===== config.mk =====
export PLATFORM = ihp-sg13g2
export DESIGN_NAME = julia_pixel_writer
export DESIGN_NICKNAME = d
export VERILOG_FILES = /design/src/rtl/julia_pixel_writer.sv
export SDC_FILE = /design/constraint.sdc
export NUM_CORES = 1
export LEC_CHECK = 0
export CORE_MARGIN = 20
export CORE_UTILIZATION = 56
export CTS_CLUSTER_DIAMETER = 40
export CTS_CLUSTER_SIZE = 6
export DETAILED_ROUTE_END_ITERATION = 10
export DONT_BUFFER_PORTS = 1
export GPL_TIMING_DRIVEN = 1
export HOLD_SLACK_MARGIN = 0.03
export PLACE_DENSITY = 0.75
export SLEW_MARGIN = 40
export SYNTH_ARGS = -nofsm -noshare
export SYNTH_HDL_FRONTEND = slang
export SYNTH_SLANG_ARGS = --single-unit

===== constraint.sdc =====
create_clock -name clk -period 1.72 [get_ports clk]
set_clock_uncertainty 0.2 [all_clocks]
set_input_delay 0.43 -clock clk [delete_from_list [all_inputs] [get_ports clk]]
set_output_delay 0.43 -clock clk [all_outputs]
set_load 0.05 [all_outputs]

===== src/rtl/julia_pixel_writer.sv =====
// Julia pixel writer: buffers engine pixel writes and replays them as Avalon-MM single writes.
// Accept-to-master_write >= 1 cycle; in_ready falls when the FIFO is full (DEPTH + output register in flight).

module julia_pixel_fifo #(
  parameter int unsigned WIDTH = 64,
  parameter int unsigned DEPTH = 16
) (
  input  logic             clk,
  input  logic             toplevel_reset,
  input  logic             flush,
  input  logic             push_vld,
  input  logic [WIDTH-1:0] push_dat,
  input  logic             pop,
  output logic [WIDTH-1:0] head_dat,
  output logic             empty,
  output logic             full
);

  localparam int unsigned PW = $clog2(DEPTH);

  logic [PW:0]      wr_ptr_q, wr_ptr_d;
  logic [PW:0]      rd_ptr_q, rd_ptr_d;
  logic [WIDTH-1:0] mem_q [DEPTH];
  logic             do_push;

  // Extra MSB distinguishes full from empty when the index bits match.
  assign empty    = (wr_ptr_q == rd_ptr_q);
  assign full     = (wr_ptr_q[PW] != rd_ptr_q[PW]) && (wr_ptr_q[PW-1:0] == rd_ptr_q[PW-1:0]);
  assign head_dat = mem_q[rd_ptr_q[PW-1:0]];
  assign do_push  = push_vld && !full && !flush;

  always_comb begin
    wr_ptr_d = wr_ptr_q;
    rd_ptr_d = rd_ptr_q;
    if (flush) begin
      wr_ptr_d = '0;
      rd_ptr_d = '0;
    end else begin
      if (do_push) wr_ptr_d = wr_ptr_q + 1'b1;
      if (pop && !empty) rd_ptr_d = rd_ptr_q + 1'b1;
    end
  end

  always_ff @(posedge clk or negedge toplevel_reset) begin
    if (!toplevel_reset) begin
      wr_ptr_q <= '0;
      rd_ptr_q <= '0;
    end else begin
      wr_ptr_q <= wr_ptr_d;
      rd_ptr_q <= rd_ptr_d;
    end
  end

  always_ff @(posedge clk) begin
    if (do_push) mem_q[wr_ptr_q[PW-1:0]] <= push_dat;
  end

endmodule

module julia_pixel_writer #(
  parameter int unsigned      ADDRW        = 32,
  parameter int unsigned      DATAW        = 32,
  parameter int unsigned      DEPTH        = 16,
  parameter logic [ADDRW-1:0] BASE_ADDR    = 32'h08000000,
  parameter int unsigned      FRAME_PIXELS = 307200
) (
  input  logic             clk,
  input  logic             toplevel_reset,
  input  logic             start,
  input  logic             in_valid,
  input  logic [ADDRW-1:0] in_addr,
  input  logic [DATAW-1:0] in_data,
  output logic             in_ready,
  output logic [ADDRW-1:0] master_address,
  output logic [DATAW-1:0] master_writedata,
  output logic             master_write,
  input  logic             master_waitrequest,
  output logic [31:0]      pixel_count,
  output logic             frame_done,
  output logic             addr_err,
  output logic             busy
);

  typedef enum logic [1:0] {IDLE, RUN, DONE} state_t;

  typedef struct packed {
    logic [ADDRW-1:0] addr;
    logic [DATAW-1:0] dat;
  } pix_wr_t;

  // Range bounds carry two extra bits so BASE + 4*FRAME_PIXELS cannot wrap.
  localparam logic [ADDRW+1:0] ADDR_LO   = (ADDRW+2)'(BASE_ADDR);
  localparam logic [ADDRW+1:0] ADDR_HI   = ADDR_LO + (ADDRW+2)'(64'(FRAME_PIXELS) * 64'd4);
  localparam logic [31:0]      FRAME_CNT = 32'(FRAME_PIXELS);

  state_t      state_q, state_d;
  pix_wr_t     mst_q, mst_d;
  logic        mst_vld_q, mst_vld_d;
  logic        stale_q, stale_d;
  logic [31:0] pixel_count_q, pixel_count_d;
  logic        addr_err_q, addr_err_d;

  pix_wr_t     push_dat, head_dat;
  logic        fifo_empty, fifo_full;
  logic        accept, legal, push_vld, load, slave_take, count_en;
  logic [ADDRW+1:0] addr_x;

  assign addr_x     = {2'b00, in_addr};
  assign legal      = (addr_x >= ADDR_LO) && (addr_x < ADDR_HI);
  assign accept     = in_valid && in_ready;
  assign push_vld   = accept && legal;
  assign push_dat   = '{addr: in_addr, dat: in_data};
  assign slave_take = mst_vld_q && !master_waitrequest;
  // Nothing is loaded in the start cycle: the FIFO contents are being discarded.
  assign load       = !start && !fifo_empty && (!mst_vld_q || !master_waitrequest);
  // A write held across a start belongs to the old frame and is never counted.
  assign count_en   = (state_q == RUN) && slave_take && !stale_q && !start &&
                      (pixel_count_q < FRAME_CNT);

  julia_pixel_fifo #(
    .WIDTH ($bits(pix_wr_t)),
    .DEPTH (DEPTH)
  ) u_fifo (
    .clk            (clk),
    .toplevel_reset (toplevel_reset),
    .flush          (start),
    .push_vld       (push_vld),
    .push_dat       (push_dat),
    .pop            (load),
    .head_dat       (head_dat),
    .empty          (fifo_empty),
    .full           (fifo_full)
  );

  always_ff @(posedge clk or negedge toplevel_reset) begin
    if (!toplevel_reset) begin
      state_q <= IDLE;
    end else begin
      state_q <= state_d;
    end
  end

  always_comb begin
    state_d = state_q;
    if (start) begin
      state_d = RUN;
    end else begin
      case (state_q)
        IDLE:    state_d = IDLE;
        RUN:     if (count_en && (pixel_count_q == FRAME_CNT - 32'd1)) state_d = DONE;
        DONE:    state_d = DONE;
        default: state_d = IDLE;
      endcase
    end
  end

  always_comb begin
    in_ready = 1'b0;
    busy     = 1'b0;
    case (state_q)
      RUN: begin
        in_ready = !fifo_full && !start;
        busy     = 1'b1;
      end
      default: begin
        in_ready = 1'b0;
        busy     = 1'b0;
      end
    endcase
  end

  always_comb begin
    mst_d         = mst_q;
    mst_vld_d     = mst_vld_q;
    stale_d       = stale_q;
    pixel_count_d = pixel_count_q;
    addr_err_d    = addr_err_q;

    if (load) begin
      mst_d     = head_dat;
      mst_vld_d = 1'b1;
    end else if (!master_waitrequest) begin
      mst_vld_d = 1'b0;
    end

    if (start) begin
      stale_d       = mst_vld_q && master_waitrequest;
      pixel_count_d = '0;
      addr_err_d    = 1'b0;
    end else begin
      if (slave_take) stale_d = 1'b0;
      if (count_en) pixel_count_d = pixel_count_q + 32'd1;
      if (accept && !legal) addr_err_d = 1'b1;
    end
  end

  always_ff @(posedge clk or negedge toplevel_reset) begin
    if (!toplevel_reset) begin
      mst_q         <= '0;
      mst_vld_q     <= 1'b0;
      stale_q       <= 1'b0;
      pixel_count_q <= '0;
      addr_err_q    <= 1'b0;
    end else begin
      mst_q         <= mst_d;
      mst_vld_q     <= mst_vld_d;
      stale_q       <= stale_d;
      pixel_count_q <= pixel_count_d;
      addr_err_q    <= addr_err_d;
    end
  end

  assign master_address   = mst_q.addr;
  assign master_writedata = mst_q.dat;
  assign master_write     = mst_vld_q;
  assign pixel_count      = pixel_count_q;
  assign frame_done       = (pixel_count_q == FRAME_CNT);
  assign addr_err         = addr_err_q;

endmodule


# Word level (Yosys, flattened, before mapping)
# Memory sizes are Yosys's and may differ from the RTL's. A register that Yosys moved wholly into a read port is not among the register bits.
# Cells that the tools add are included.
totals:
  ff_bits: 47
  ram_bits: 1024
  inputBits: 69
  output_inout_bits: 101
  n_memories: 1
classes:
  add_sub_neg: 3
  magnitude_cmp: 3
  n_eq_ne: 9
  mux: 19
  reduce_logical: 32
memory_table:
  columns: ["memory", "words", "word_bits", "rd", "rd_ports_with_merged_regs", "write_ports", "line_no", "text"]
  rows:
  - ["u_fifo.mem_q", 16, 64, 1, 1, 1, "23", "logic [WIDTH-1:0] mem_q [DEPTH];"]
op_table:
  columns: ["op", "n"]
  rows:
  - ["$eq A32 B19 Y1 const B", 2]
  - ["$mux W32", 2]
  - ["$add A32 B1 Y32 const B", 1]
  - ["$ge A32 B28 Y1 const B", 1]
  - ["$lt A32 B19 Y1 const B", 1]
  - ["$lt A32 B28 Y1 const B", 1]
  - ["$mux W5", 4]
  - ["$logic_and A1 B1 Y1", 18]
  - ["$add A5 B1 Y5 const B", 2]
  - ["$mux W1", 10]
  - ["$reduce_bool A2 Y1", 5]
  - ["$logic_not A1 Y1", 8]
  - ["$eq A5 B5 Y1", 1]
  - ["$eq A4 B4 Y1", 1]
  - ["$mux W2", 2]
  - ["$pmux W2 S2", 1]
  - ["$ne A3 B2 Y1 const B", 1]
  - ["$eq A2 B1 Y1 const B", 1]
  - ["$eq A2 B2 Y1 const B", 1]
  - ["$ne A2 B1 Y1 const B", 1]
  - ["$logic_or A1 B1 Y1", 1]
  - ["$ne A1 B1 Y1", 1]

# Depth between registers and ports, before layout
# Gate-level depths: netlist of the first run.
depth:
  depth_word: 11
  depth_mapped: 10
  ltp_nobuf: 6

# Cells and area by module
# Synthesis of the first run repeated with hierarchy kept, for this count alone.
hier_totals:
  hier_cells: 3224
  area_unflattened_um2: 95876.2
modules_own_cells:
  columns: ["mod", "instances", "cells_per_inst", "area_per_inst_um2", "seq_area_each_um2"]
  rows:
  - ["julia_pixel_fifo", 1, 2885, 88070.7, 50654.4]
  - ["julia_pixel_writer", 1, 339, 7805.5, 4947.9]

# Least setup slack after synthesis of the first run
# No wires, ideal clock.
synth_timing:
  kind: "flip-flop to output port"
  startpoint: "register pixel_count_q[13], in the netlist pixel_count[13]"
  endpoint: "output port frame_done"
  arrival_time_ns: 1.259
  setup_slack_ns: -0.169
  stages_incl_launch_ff: 7
  cell_sequence: "dfrbpq_1 -> buf_1 -> nor2b_1 -> nand4_1 -> nor4_1 -> nand3_1 -> nor2_1"
synth_via:
  elab_chain_len: 1
synth_rtl:
  columns: ["item", "line_no", "text"]
  rows:
  - ["from (decl)", "100", "logic [31:0] pixel_count_q, pixel_count_d;"]
  - ["from (signal assigned)", "208", "pixel_count_q <= pixel_count_d;"]
  - ["$eq A32 B19 Y1", "217", "assign frame_done = (pixel_count_q == FRAME_CNT);"]
  - ["to (decl)", "79", "output logic frame_done,"]
# Every way passes these cells.

# Worst setup path in the final report of the first run
layout_timing:
  startpoint: "register pixel_count_q[19], in the netlist pixel_count[19]"
  endpoint: "output port frame_done"
# Same word-level chain as after synthesis.

==> results.sh, run 1 <==
export IMPL_outcome="finished with violations"
export IMPL_violations="hold timing, fanout limit, setup timing"
export IMPL_yosys_area_share_simple_pct=3.766
export IMPL_port_buffers=0
export IMPL_grt_use_metal2_pct=30.28
export IMPL_regToRegEndpoint="u_fifo.mem_q[3][45]"
export IMPL_grt_busiest_layer="Metal2"
export IMPL_final_util_pct=78.71
export IMPL_grt_antenna_before_repair=1
export IMPL_power_density_nw_per_um2=593.9
export IMPL_drtPass1Iterations=5
export IMPL_ys_types=36
export IMPL_drv_fanout=1
export IMPL_wl_metal2_mm=119.5
export IMPL_finalCritPeriodShare_pct=116.9
export IMPL_place_gp_congestion=0.4913
export IMPL_clk_latency_ns=0.43
export IMPL_hold_ws_ns=-0.03652
export IMPL_dieArea_um2=199900
export IMPL_use_metal4_pct=0.5549
export IMPL_grt_max_degree=91
export IMPL_synth_common_cells="dfrbpq_1 (1135), mux2_1 (857), mux4_1 (256)"
export IMPL_power_leakage_nw=3667
export IMPL_vias_per_cell=6.512
export IMPL_maxSlewHeadroom_pct=84.10
export IMPL_tap_cells=0
export IMPL_grt_usage_pct=11.92
export IMPL_hpwlAfterDp_mm=121.5
export IMPL_grt_use_metal3_pct=18.06
export IMPL_post_place_cells=4499
export IMPL_hold_violations=8
export IMPL_setup_viol_count_final=1069
export IMPL_criticalPathCategory="reg -> out"
export IMPL_grt_pass1_wl_mm=278.3
export IMPL_finalSetupTns_ns=-151.93
export IMPL_synthMuxAreaShare_pct=27.27
export IMPL_synth_xor_area_share_pct=0.1408
export IMPL_via_count=34140
export IMPL_dieHeight_um=447.1
export IMPL_initial_core_util_pct=56.96
export IMPL_required_ns=1.09
export IMPL_synth_most_common_cell="dfrbpq_1"
export IMPL_rsz0062_at_grt="true"
export IMPL_io_pins=170
export IMPL_cp_max_fo=4
export IMPL_numClockSinks=1135
export IMPL_drv_slew=0
export IMPL_cp_start_kind="flip-flop"
export IMPL_synth_comb_area_leader="multiplexers"
export IMPL_yosysWarnings=1
export IMPL_yosysTopAreaCell="dfrbpq_1"
export IMPL_final_seq_area_um2=55610
export IMPL_p_total_mw=76.15
export IMPL_maxCapViolCount=0
export IMPL_synthFlopType="dfrbpq_1"
export IMPL_min_path_type="in -> async"
export IMPL_drt_total_wl_mm=216.5
export IMPL_root_buffer="buf_16"
export IMPL_rows=106
export IMPL_synthCells=3309
export IMPL_cts_buffers=273
export IMPL_fillers=4851
export IMPL_avgSynthCellArea_um2=28.04
export IMPL_tightest_slew_ns=0.3987
export IMPL_cp_arrival_ns=1.38
export IMPL_synthTopCellsByArea="dfrbpq_1 (60%), mux2_1 (17%), mux4_1 (11%), nor2b_1 (1.9%), buf_8 (1.7%)"
export IMPL_finalCriticalPeriod_ns=2.010
export IMPL_drive_above_1_share_pct=18.74
export IMPL_ys_ff_latch=1135
export IMPL_cts_tree="done"
export IMPL_drc=0
export IMPL_synth_top_area_share_pct=59.93
export IMPL_fin_nets=5206
export IMPL_core_area_um2=162900
export IMPL_r2r_start="u_fifo.rd_ptr_q[3]"
export IMPL_metal3WireLength_mm=85.69
export IMPL_synth_area_um2=92790
export IMPL_wl_per_cell_um=41.30
export IMPL_drt_iter0_drc=2350
export IMPL_antenna_left=0
export IMPL_reg2reg_slack_ns=-0.29
export IMPL_htreeDepth=5
export IMPL_worst_slack_ns=-0.2898
export IMPL_cp_end_kind="output port"
export IMPL_dieWidth_um=447.1
export IMPL_metal4_wirelength_mm=11.21
export IMPL_fmax_mhz=497.6
export IMPL_grt_pass1_vias=33890
export IMPL_cts_buffer_depth=4
export IMPL_r2r_cells=13
export IMPL_synth_compound_area_share_pct=3.466
export IMPL_ir_worst_vdd_mv=10.53
export IMPL_layout_area_overhead_vs_synth_pct=38.18
export IMPL_layout_cells_non_filler=5242
export IMPL_multi_input_area_um2=32460
export IMPL_path_clk_slew_ns=0.02
export IMPL_grt_overflow_total=0
export IMPL_ys_seq_area_share_pct=59.93
## routing by layer
layer | vias up | part of all wire (%)
Metal5 | - | 0.026
Metal4 | 11 | 5.2
Metal3 | 1254 | 40
Metal2 | 16750 | 55
Metal1 | 16120 | -
## report_power, final
part / switching, mW / internal, mW / total (mW)
logic: 2.23 / 3.43 / 5.66
registers: 0.0432 / 35.8 / 35.9
clock network: 10.3 / 24.3 / 34.6
## placed cells by master, fill, tap and decap left out, types with 74 or more instances in the layout
cell              n
a22oi_1         128
buf_1           288
buf_16          484
buf_2            92
buf_8           230
dfrbpq_1       1129
dlygate4sd3_1    74
mux2_1          857
mux4_1          256
nor2b_1         137
tiehi          1024
## worst max path at each step
stage / startpoint / to / slack [ns] / depth (start not counted)
after global routing: pixel_count[13] / frame_done / -0.47 / 6
final: pixel_count[19] / frame_done / -0.29 / 6
after detailed placement: in_addr[25] / u_fifo.mem_q[7][14] / -0.66 / 10
after floorplan: in_addr[25] / u_fifo.mem_q[6][14] / -0.13 / 9
after global placement: in_addr[25] / u_fifo.mem_q[0][0] / -0.51 / 9
after CTS: pixel_count[13] / frame_done / -0.39 / 6
## final cells by class
type | count | area share [%]
Clock inverter | 80 | 0.4118
Multi-Input combinational cell | 1779 | 25.32
Sequential cell | 1135 | 43.37
Tie cell | 1024 | 5.796
Antenna cell | 1 | 0.004245
Inverter | 15 | 0.06509
Clock buffer | 299 | 10.14
Timing Repair Buffer | 909 | 14.89
## critical path, cell delays in order (launching register included)
cell	delay, ns
dfrbpq_1	0.20
nor4_1	0.18
nand4_1	0.13
buf_2	0.12
buf_1	0.10
nor2_2	0.10
buf_8	0.11
## registers in the layout, summed over array words and instances, names as in the netlist
name and flops:
u_fifo.rd_ptr_q 5, master_writedata 32, pixel_count 32, stale_q 1, state_q 2, addr_err 1, master_address 32, master_write 1
u_fifo.wr_ptr_q 5, u_fifo.mem_q 1024
## stage by stage
stage	worst slack [ns]	area (µm²)
3_3_place_gp	-0.5101	103800
3_5_place_dp	-0.6602	103800
6_report	-0.2898	128200
2_1_floorplan	-0.1281	100300
4_1_cts	-0.3882	123700
5_1_grt	-0.4708	128200
## what timing repair did
item / CTS / global route
pin swaps: 21 / 28
gates resized for setup: 322 / 388
setup buffers: 114 / 100
setup endpoints to repair: 923 / 1098
hold buffers: 75 / 0
endpoints found under the hold margin: 910 / 0
## logic make-up after synthesis
kind of cell | after synthesis
other | 1
AOI/OAI and AO/OA | 302
buffers and inverters | 394
DFF | 1135
and+or+nand+nor | 355
muxes | 1113
xor gates and xnor gates | 9
Note: power is estimated with default switching activity, not from simulation.
==> run 2, diff against run 1 <==
Settings changed: CORE_UTILIZATION 56 to 59, PLACE_DENSITY 0.75 to 0.76, REMOVE_ABC_BUFFERS set to 1.
Clock period 1.72 ns to 2.5 ns, I/O delays scaled along.
==> results.sh, run 2 (synthesized netlist as in run 1, its figures left out) <==
export IMPL_rsz0062_at_grt="false"
export IMPL_antenna_left=0
export IMPL_cts_buffers=306
export IMPL_largest_reg_flops=1024
export IMPL_grt_usage_pct=11.48
export IMPL_drt_total_wl_mm=171.7
export IMPL_clk_latency_ns=0.42
export IMPL_setup_viol_count_final=0
export IMPL_maxCapViolCount=0
export IMPL_p_total_mw=55.29
export IMPL_cts_buffer_depth=4
export IMPL_power_leakage_nw=3528
export IMPL_final_cell_mix="dfrbpq_1 (1131), tiehi (1024), mux2_1 (857)"
export IMPL_max_stage_delay_ns=0.30
export IMPL_drc=0
export IMPL_required_ns=1.67
export IMPL_cp_start_kind="flip-flop"
export IMPL_dieHeight_um=436.6
export IMPL_cp_slowest_cell="dfrbpq_1"
export IMPL_dieArea_um2=190600
export IMPL_reg2reg_slack_ns=0.34
export IMPL_final_util_pct=74.88
export IMPL_fin_nets=4738
export IMPL_worst_slack_ns=0.1661
export IMPL_crit_chain="nor4_1 -> nand4_1 -> buf_2 -> nor2_1 -> buf_1"
export IMPL_initial_core_util_pct=59.60
export IMPL_tap_cells=0
export IMPL_cp_end_kind="output port"
export IMPL_port_buffers=0
export IMPL_via_count=29520
export IMPL_outcome="finished with violations"
export IMPL_numClockSinks=1135
export IMPL_whs_path_depth=1
export IMPL_finalCritPeriodShare_pct=93.36
export IMPL_place_gp_congestion=0.4966
export IMPL_dieWidth_um=436.6
export IMPL_power_density_nw_per_um2=474.3
export IMPL_htreeDepth=6
export IMPL_core_area_um2=155700
export IMPL_grt_overflow_total=0
export IMPL_io_pins=170
export IMPL_final_common_cell="dfrbpq_1"
export IMPL_min_path_type="reg -> reg"
export IMPL_fmax_mhz=428.5
export IMPL_finalSetupTns_ns=0
export IMPL_cp_arrival_ns=1.51
export IMPL_drtPass1Iterations=4
export IMPL_cts_tree="done"
export IMPL_tightest_slew_ns=0.6666
export IMPL_finalCriticalPeriod_ns=2.334
export IMPL_drv_slew=0
export IMPL_r2r_cells=7
export IMPL_hpwlAfterDp_mm=116.8
export IMPL_grt_pass1_wl_mm=255.5
export IMPL_vias_per_cell=6.152
export IMPL_layout_area_overhead_vs_synth_pct=25.63
export IMPL_hold_violations=0
export IMPL_drt_iter0_drc=1385
export IMPL_grt_pass1_vias=32090
export IMPL_drv_fanout=1
export IMPL_ir_worst_vdd_mv=7.346
export IMPL_grt_antenna_before_repair=0
export IMPL_rows=104
export IMPL_drive_above_1_share_pct=12.96
export IMPL_criticalPathCategory="reg -> out"
export IMPL_root_buffer="buf_16"
export IMPL_wl_per_cell_um=35.77
export IMPL_dp_slack_ns=0.04907
export IMPL_diodes=0
export IMPL_grt_max_degree=112
export IMPL_violations="fanout limit"
export IMPL_maxSlewHeadroom_pct=73.41
export IMPL_cp_max_fo=3
export IMPL_path_clk_slew_ns=0.02
==> run 2: cell types whose count changed in the layout (fill, tap and decap cells not counted), moves of 54 or more <==
cell / previous run / this run
buf_8: 230 / 92
buf_16: 484 / 347
buf_1: 288 / 202
dlygate4sd3_1: 74 / 4
nor2b_1: 137 / 191
nor2b_2: 54 / 0
==> run 2: what timing repair did <==
item / CTS / global route
hold buffers: 4 / 0
endpoints found under the setup margin: 2 / 1
pin swaps: 3 / 0
setup buffers: 3 / 0
gates resized for setup: 1 / 3
gates cloned: 0 / 0
hold endpoints to repair: 15 / 0
==> run 2: worst max-delay path: cells and delay by family, from the launching register on <==
family,cells,cell delay (ns)
buf+inv,2,0.35
simple gates,3,0.44
flops,1,0.30
==> run 2: path summary, 6_finish.rpt <==
kind	startpoint	to
min reg2reg	u_fifo.mem_q[14][62]	u_fifo.mem_q[14][62]
min	u_fifo.mem_q[14][62]	u_fifo.mem_q[14][62]
max	pixel_count[20]	frame_done
max reg2reg	u_fifo.rd_ptr_q[2]	master_address[24]
max in group asynchronous	toplevel_reset	master_address[1]
min in group asynchronous	toplevel_reset	master_address[13]
==> run 2: power breakdown <==
part | switching [mW] | internal [mW]
Clock | 7.50 | 20.1
Combinational | 1.13 | 1.84
Sequential | 0.0492 | 24.7
Total | 8.67 | 46.6
==> run 2: final cells by class <==
| cell class | count | area, µm² |
|---|---|---|
| clock buffers | 351 | 15620 |
| clock inverters | 87 | 578.8 |
| fillers | 5402 | 39100 |
| inverters | 15 | 81.65 |
| multi-input cells | 1779 | 32150 |
| flip-flops and latches | 1135 | 55610 |
| tie cells | 1024 | 7432 |
| repair buffers | 408 | 5104 |
==> run 2: routing by layer <==
| metal | GRT usage [%] | vias to the layer above | wire (µm) |
|---|---|---|---|
| Metal1 | - | 15130 | - |
| Metal3 | 19.00 | 440 | 78190 |
| Metal4 | 0.1865 | 0 | 3225 |
| Metal2 | 27.54 | 13960 | 90250 |
| Metal5 | 0 | - | 0 |
==> run 2: per-stage QoR <==
| stage | instances | hold slack, ns | instance area, µm² |
|---|---|---|---|
| CTS | 4796 | 0.04870 | 116500 |
| global placement | 4351 | 0.06439 | 100300 |
| finish | 4799 | 0.07147 | 116600 |
| global route | 4799 | 0.03286 | 116600 |
| floorplan | 3953 | 0.05641 | 95270 |
| detailed placement | 4351 | 0.06554 | 100300 |
==> run 3, diff against run 2 <==
Settings changed: CORE_UTILIZATION 59 to 40, PLACE_DENSITY 0.76 to 0.54.
==> results.sh, run 3 (synthesized netlist as in run 1, its figures left out) <==
export IMPL_outcome="finished with violations"
export IMPL_violations="fanout limit"
export IMPL_via_count=29660
export IMPL_cts_buffer_depth=4
export IMPL_core_area_um2=229300
export IMPL_finalCritPeriodShare_pct=91.63
export IMPL_drv_fanout=11
export IMPL_root_buffer="buf_16"
export IMPL_hold_ws_ns=0.07011
export IMPL_power_leakage_nw=7739
export IMPL_cp_max_fo=3
export IMPL_clk_latency_ns=0.46
export IMPL_tap_cells=0
export IMPL_path_clk_slew_ns=0.02
export IMPL_dieWidth_um=521.6
export IMPL_drt_total_wl_mm=189.2
export IMPL_layout_cells_non_filler=5148
export IMPL_finalCriticalPeriod_ns=2.291
export IMPL_io_pins=170
export IMPL_grt_usage_pct=8.659
export IMPL_antenna_left=0
export IMPL_numClockSinks=1135
export IMPL_final_common_cell="dfrbpq_1"
export IMPL_setup_viol_count_final=0
export IMPL_drtPass1Iterations=5
export IMPL_layout_area_overhead_vs_synth_pct=32.80
export IMPL_required_ns=1.67
export IMPL_criticalPathCategory="reg -> out"
export IMPL_final_cell_mix="dfrbpq_1 (1132), tiehi (1024), mux2_1 (857)"
export IMPL_cp_arrival_ns=1.47
export IMPL_place_gp_congestion=0.4876
export IMPL_hpwlAfterDp_mm=125.1
export IMPL_initial_core_util_pct=40.47
export IMPL_ir_worst_vdd_mv=8.184
export IMPL_fillers=11430
export IMPL_hold_violations=0
export IMPL_largest_reg_flops=1024
export IMPL_drive_above_1_share_pct=15.31
export IMPL_cts_buffers=353
export IMPL_cp_end_kind="output port"
export IMPL_maxSlewHeadroom_pct=79.08
export IMPL_port_buffers=0
export IMPL_drv_slew=0
export IMPL_cp_start_kind="flip-flop"
export IMPL_drc=0
export IMPL_grt_antenna_before_repair=1
export IMPL_post_place_cells=4387
export IMPL_fmax_mhz=436.5
export IMPL_cts_tree="done"
export IMPL_grt_pass1_wl_mm=269.7
export IMPL_rows=126
export IMPL_dieArea_um2=272100
export IMPL_fin_nets=4984
export IMPL_finalSetupTns_ns=0
export IMPL_htreeDepth=6
export IMPL_min_path_type="reg -> reg"
export IMPL_vias_per_cell=5.762
export IMPL_grt_overflow_total=0
export IMPL_dieHeight_um=521.6
export IMPL_p_total_mw=60.98
export IMPL_rsz0062_at_grt="false"
export IMPL_maxCapViolCount=0
export IMPL_grt_pass1_vias=32890
export IMPL_drt_iter0_drc=1049
export IMPL_wl_per_cell_um=36.75
export IMPL_tightest_slew_ns=0.5246
export IMPL_final_util_pct=53.74
export IMPL_power_density_nw_per_um2=494.9
export IMPL_grt_max_degree=112
==> run 3: worst max-delay path, stage by stage, from the launching register on <==
cell and delay, ns:
dfrbpq_1 0.30, nor4_1 0.23, nand4_1 0.16, buf_2 0.13, nor2_1 0.06, buf_2 0.16
==> run 3: area by class of cell <==
cell class / instances / area [µm²] / area share (%)
Tie cell: 1024 / 7432 / 6.031
Timing Repair Buffer: 607 / 7980 / 6.476
Multi-Input combinational cell: 1779 / 32150 / 26.09
Antenna cell: 21 / 114.3 / 0.09276
Clock inverter: 134 / 919.9 / 0.7465
Inverter: 15 / 81.65 / 0.06626
Clock buffer: 433 / 18940 / 15.37
Sequential cell: 1135 / 55610 / 45.13
==> run 3: power breakdown <==
group          internal, mW  switching, mW
combinational          1.98           1.31
clock                  24.4           8.55
sequential             24.7         0.0471
total                  51.1           9.91
==> run 3: metal layers <==
| layer | vias to the layer above | wire length [µm] | track usage, % | share of wire [%] |
|---|---|---|---|---|
| Metal5 | - | 0 | 0 | 0 |
| Metal4 | 0 | 996 | 0.02424 | 0.53 |
| Metal3 | 155 | 92410 | 15.46 | 49 |
| Metal2 | 13740 | 95800 | 19.46 | 51 |
| Metal1 | 15770 | - | - | - |
==> run 3: timing repair <==
action / in CTS / in global routing
hold endpoints to repair: 444 / 182
hold buffers: 80 / 40
endpoints found under the setup margin: 2 / 1
pin swaps: 2 / 0
setup buffers: 3 / 0
cloned: 0 / 0
resized for setup: 1 / 3
==> run 3: worst paths after layout <==
kind                                      from                    to  slack, ns  cells past startpoint
setup / recovery               pixel_count[26]            frame_done       0.21                      5
hold / removal             u_fifo.mem_q[3][60]   u_fifo.mem_q[3][60]       0.07                      1
setup reg to reg            u_fifo.rd_ptr_q[0]   u_fifo.mem_q[8][25]       0.36                      9
hold reg to reg            u_fifo.mem_q[3][60]   u_fifo.mem_q[3][60]       0.07                      1
max in group asynchronous       toplevel_reset    master_address[15]       1.34                      1
min in group asynchronous       toplevel_reset  master_writedata[10]       0.11                      0
==> run 3: per-stage QoR <==
stage / area [µm²] / setup slack [ns]
2_1_floorplan: 95270 / -7.053
3_3_place_gp: 100900 / -0.1691
3_5_place_dp: 100900 / -0.1496
4_1_cts: 122100 / 0.02012
5_1_grt: 123200 / 0.01298
6_report: 123200 / 0.2093
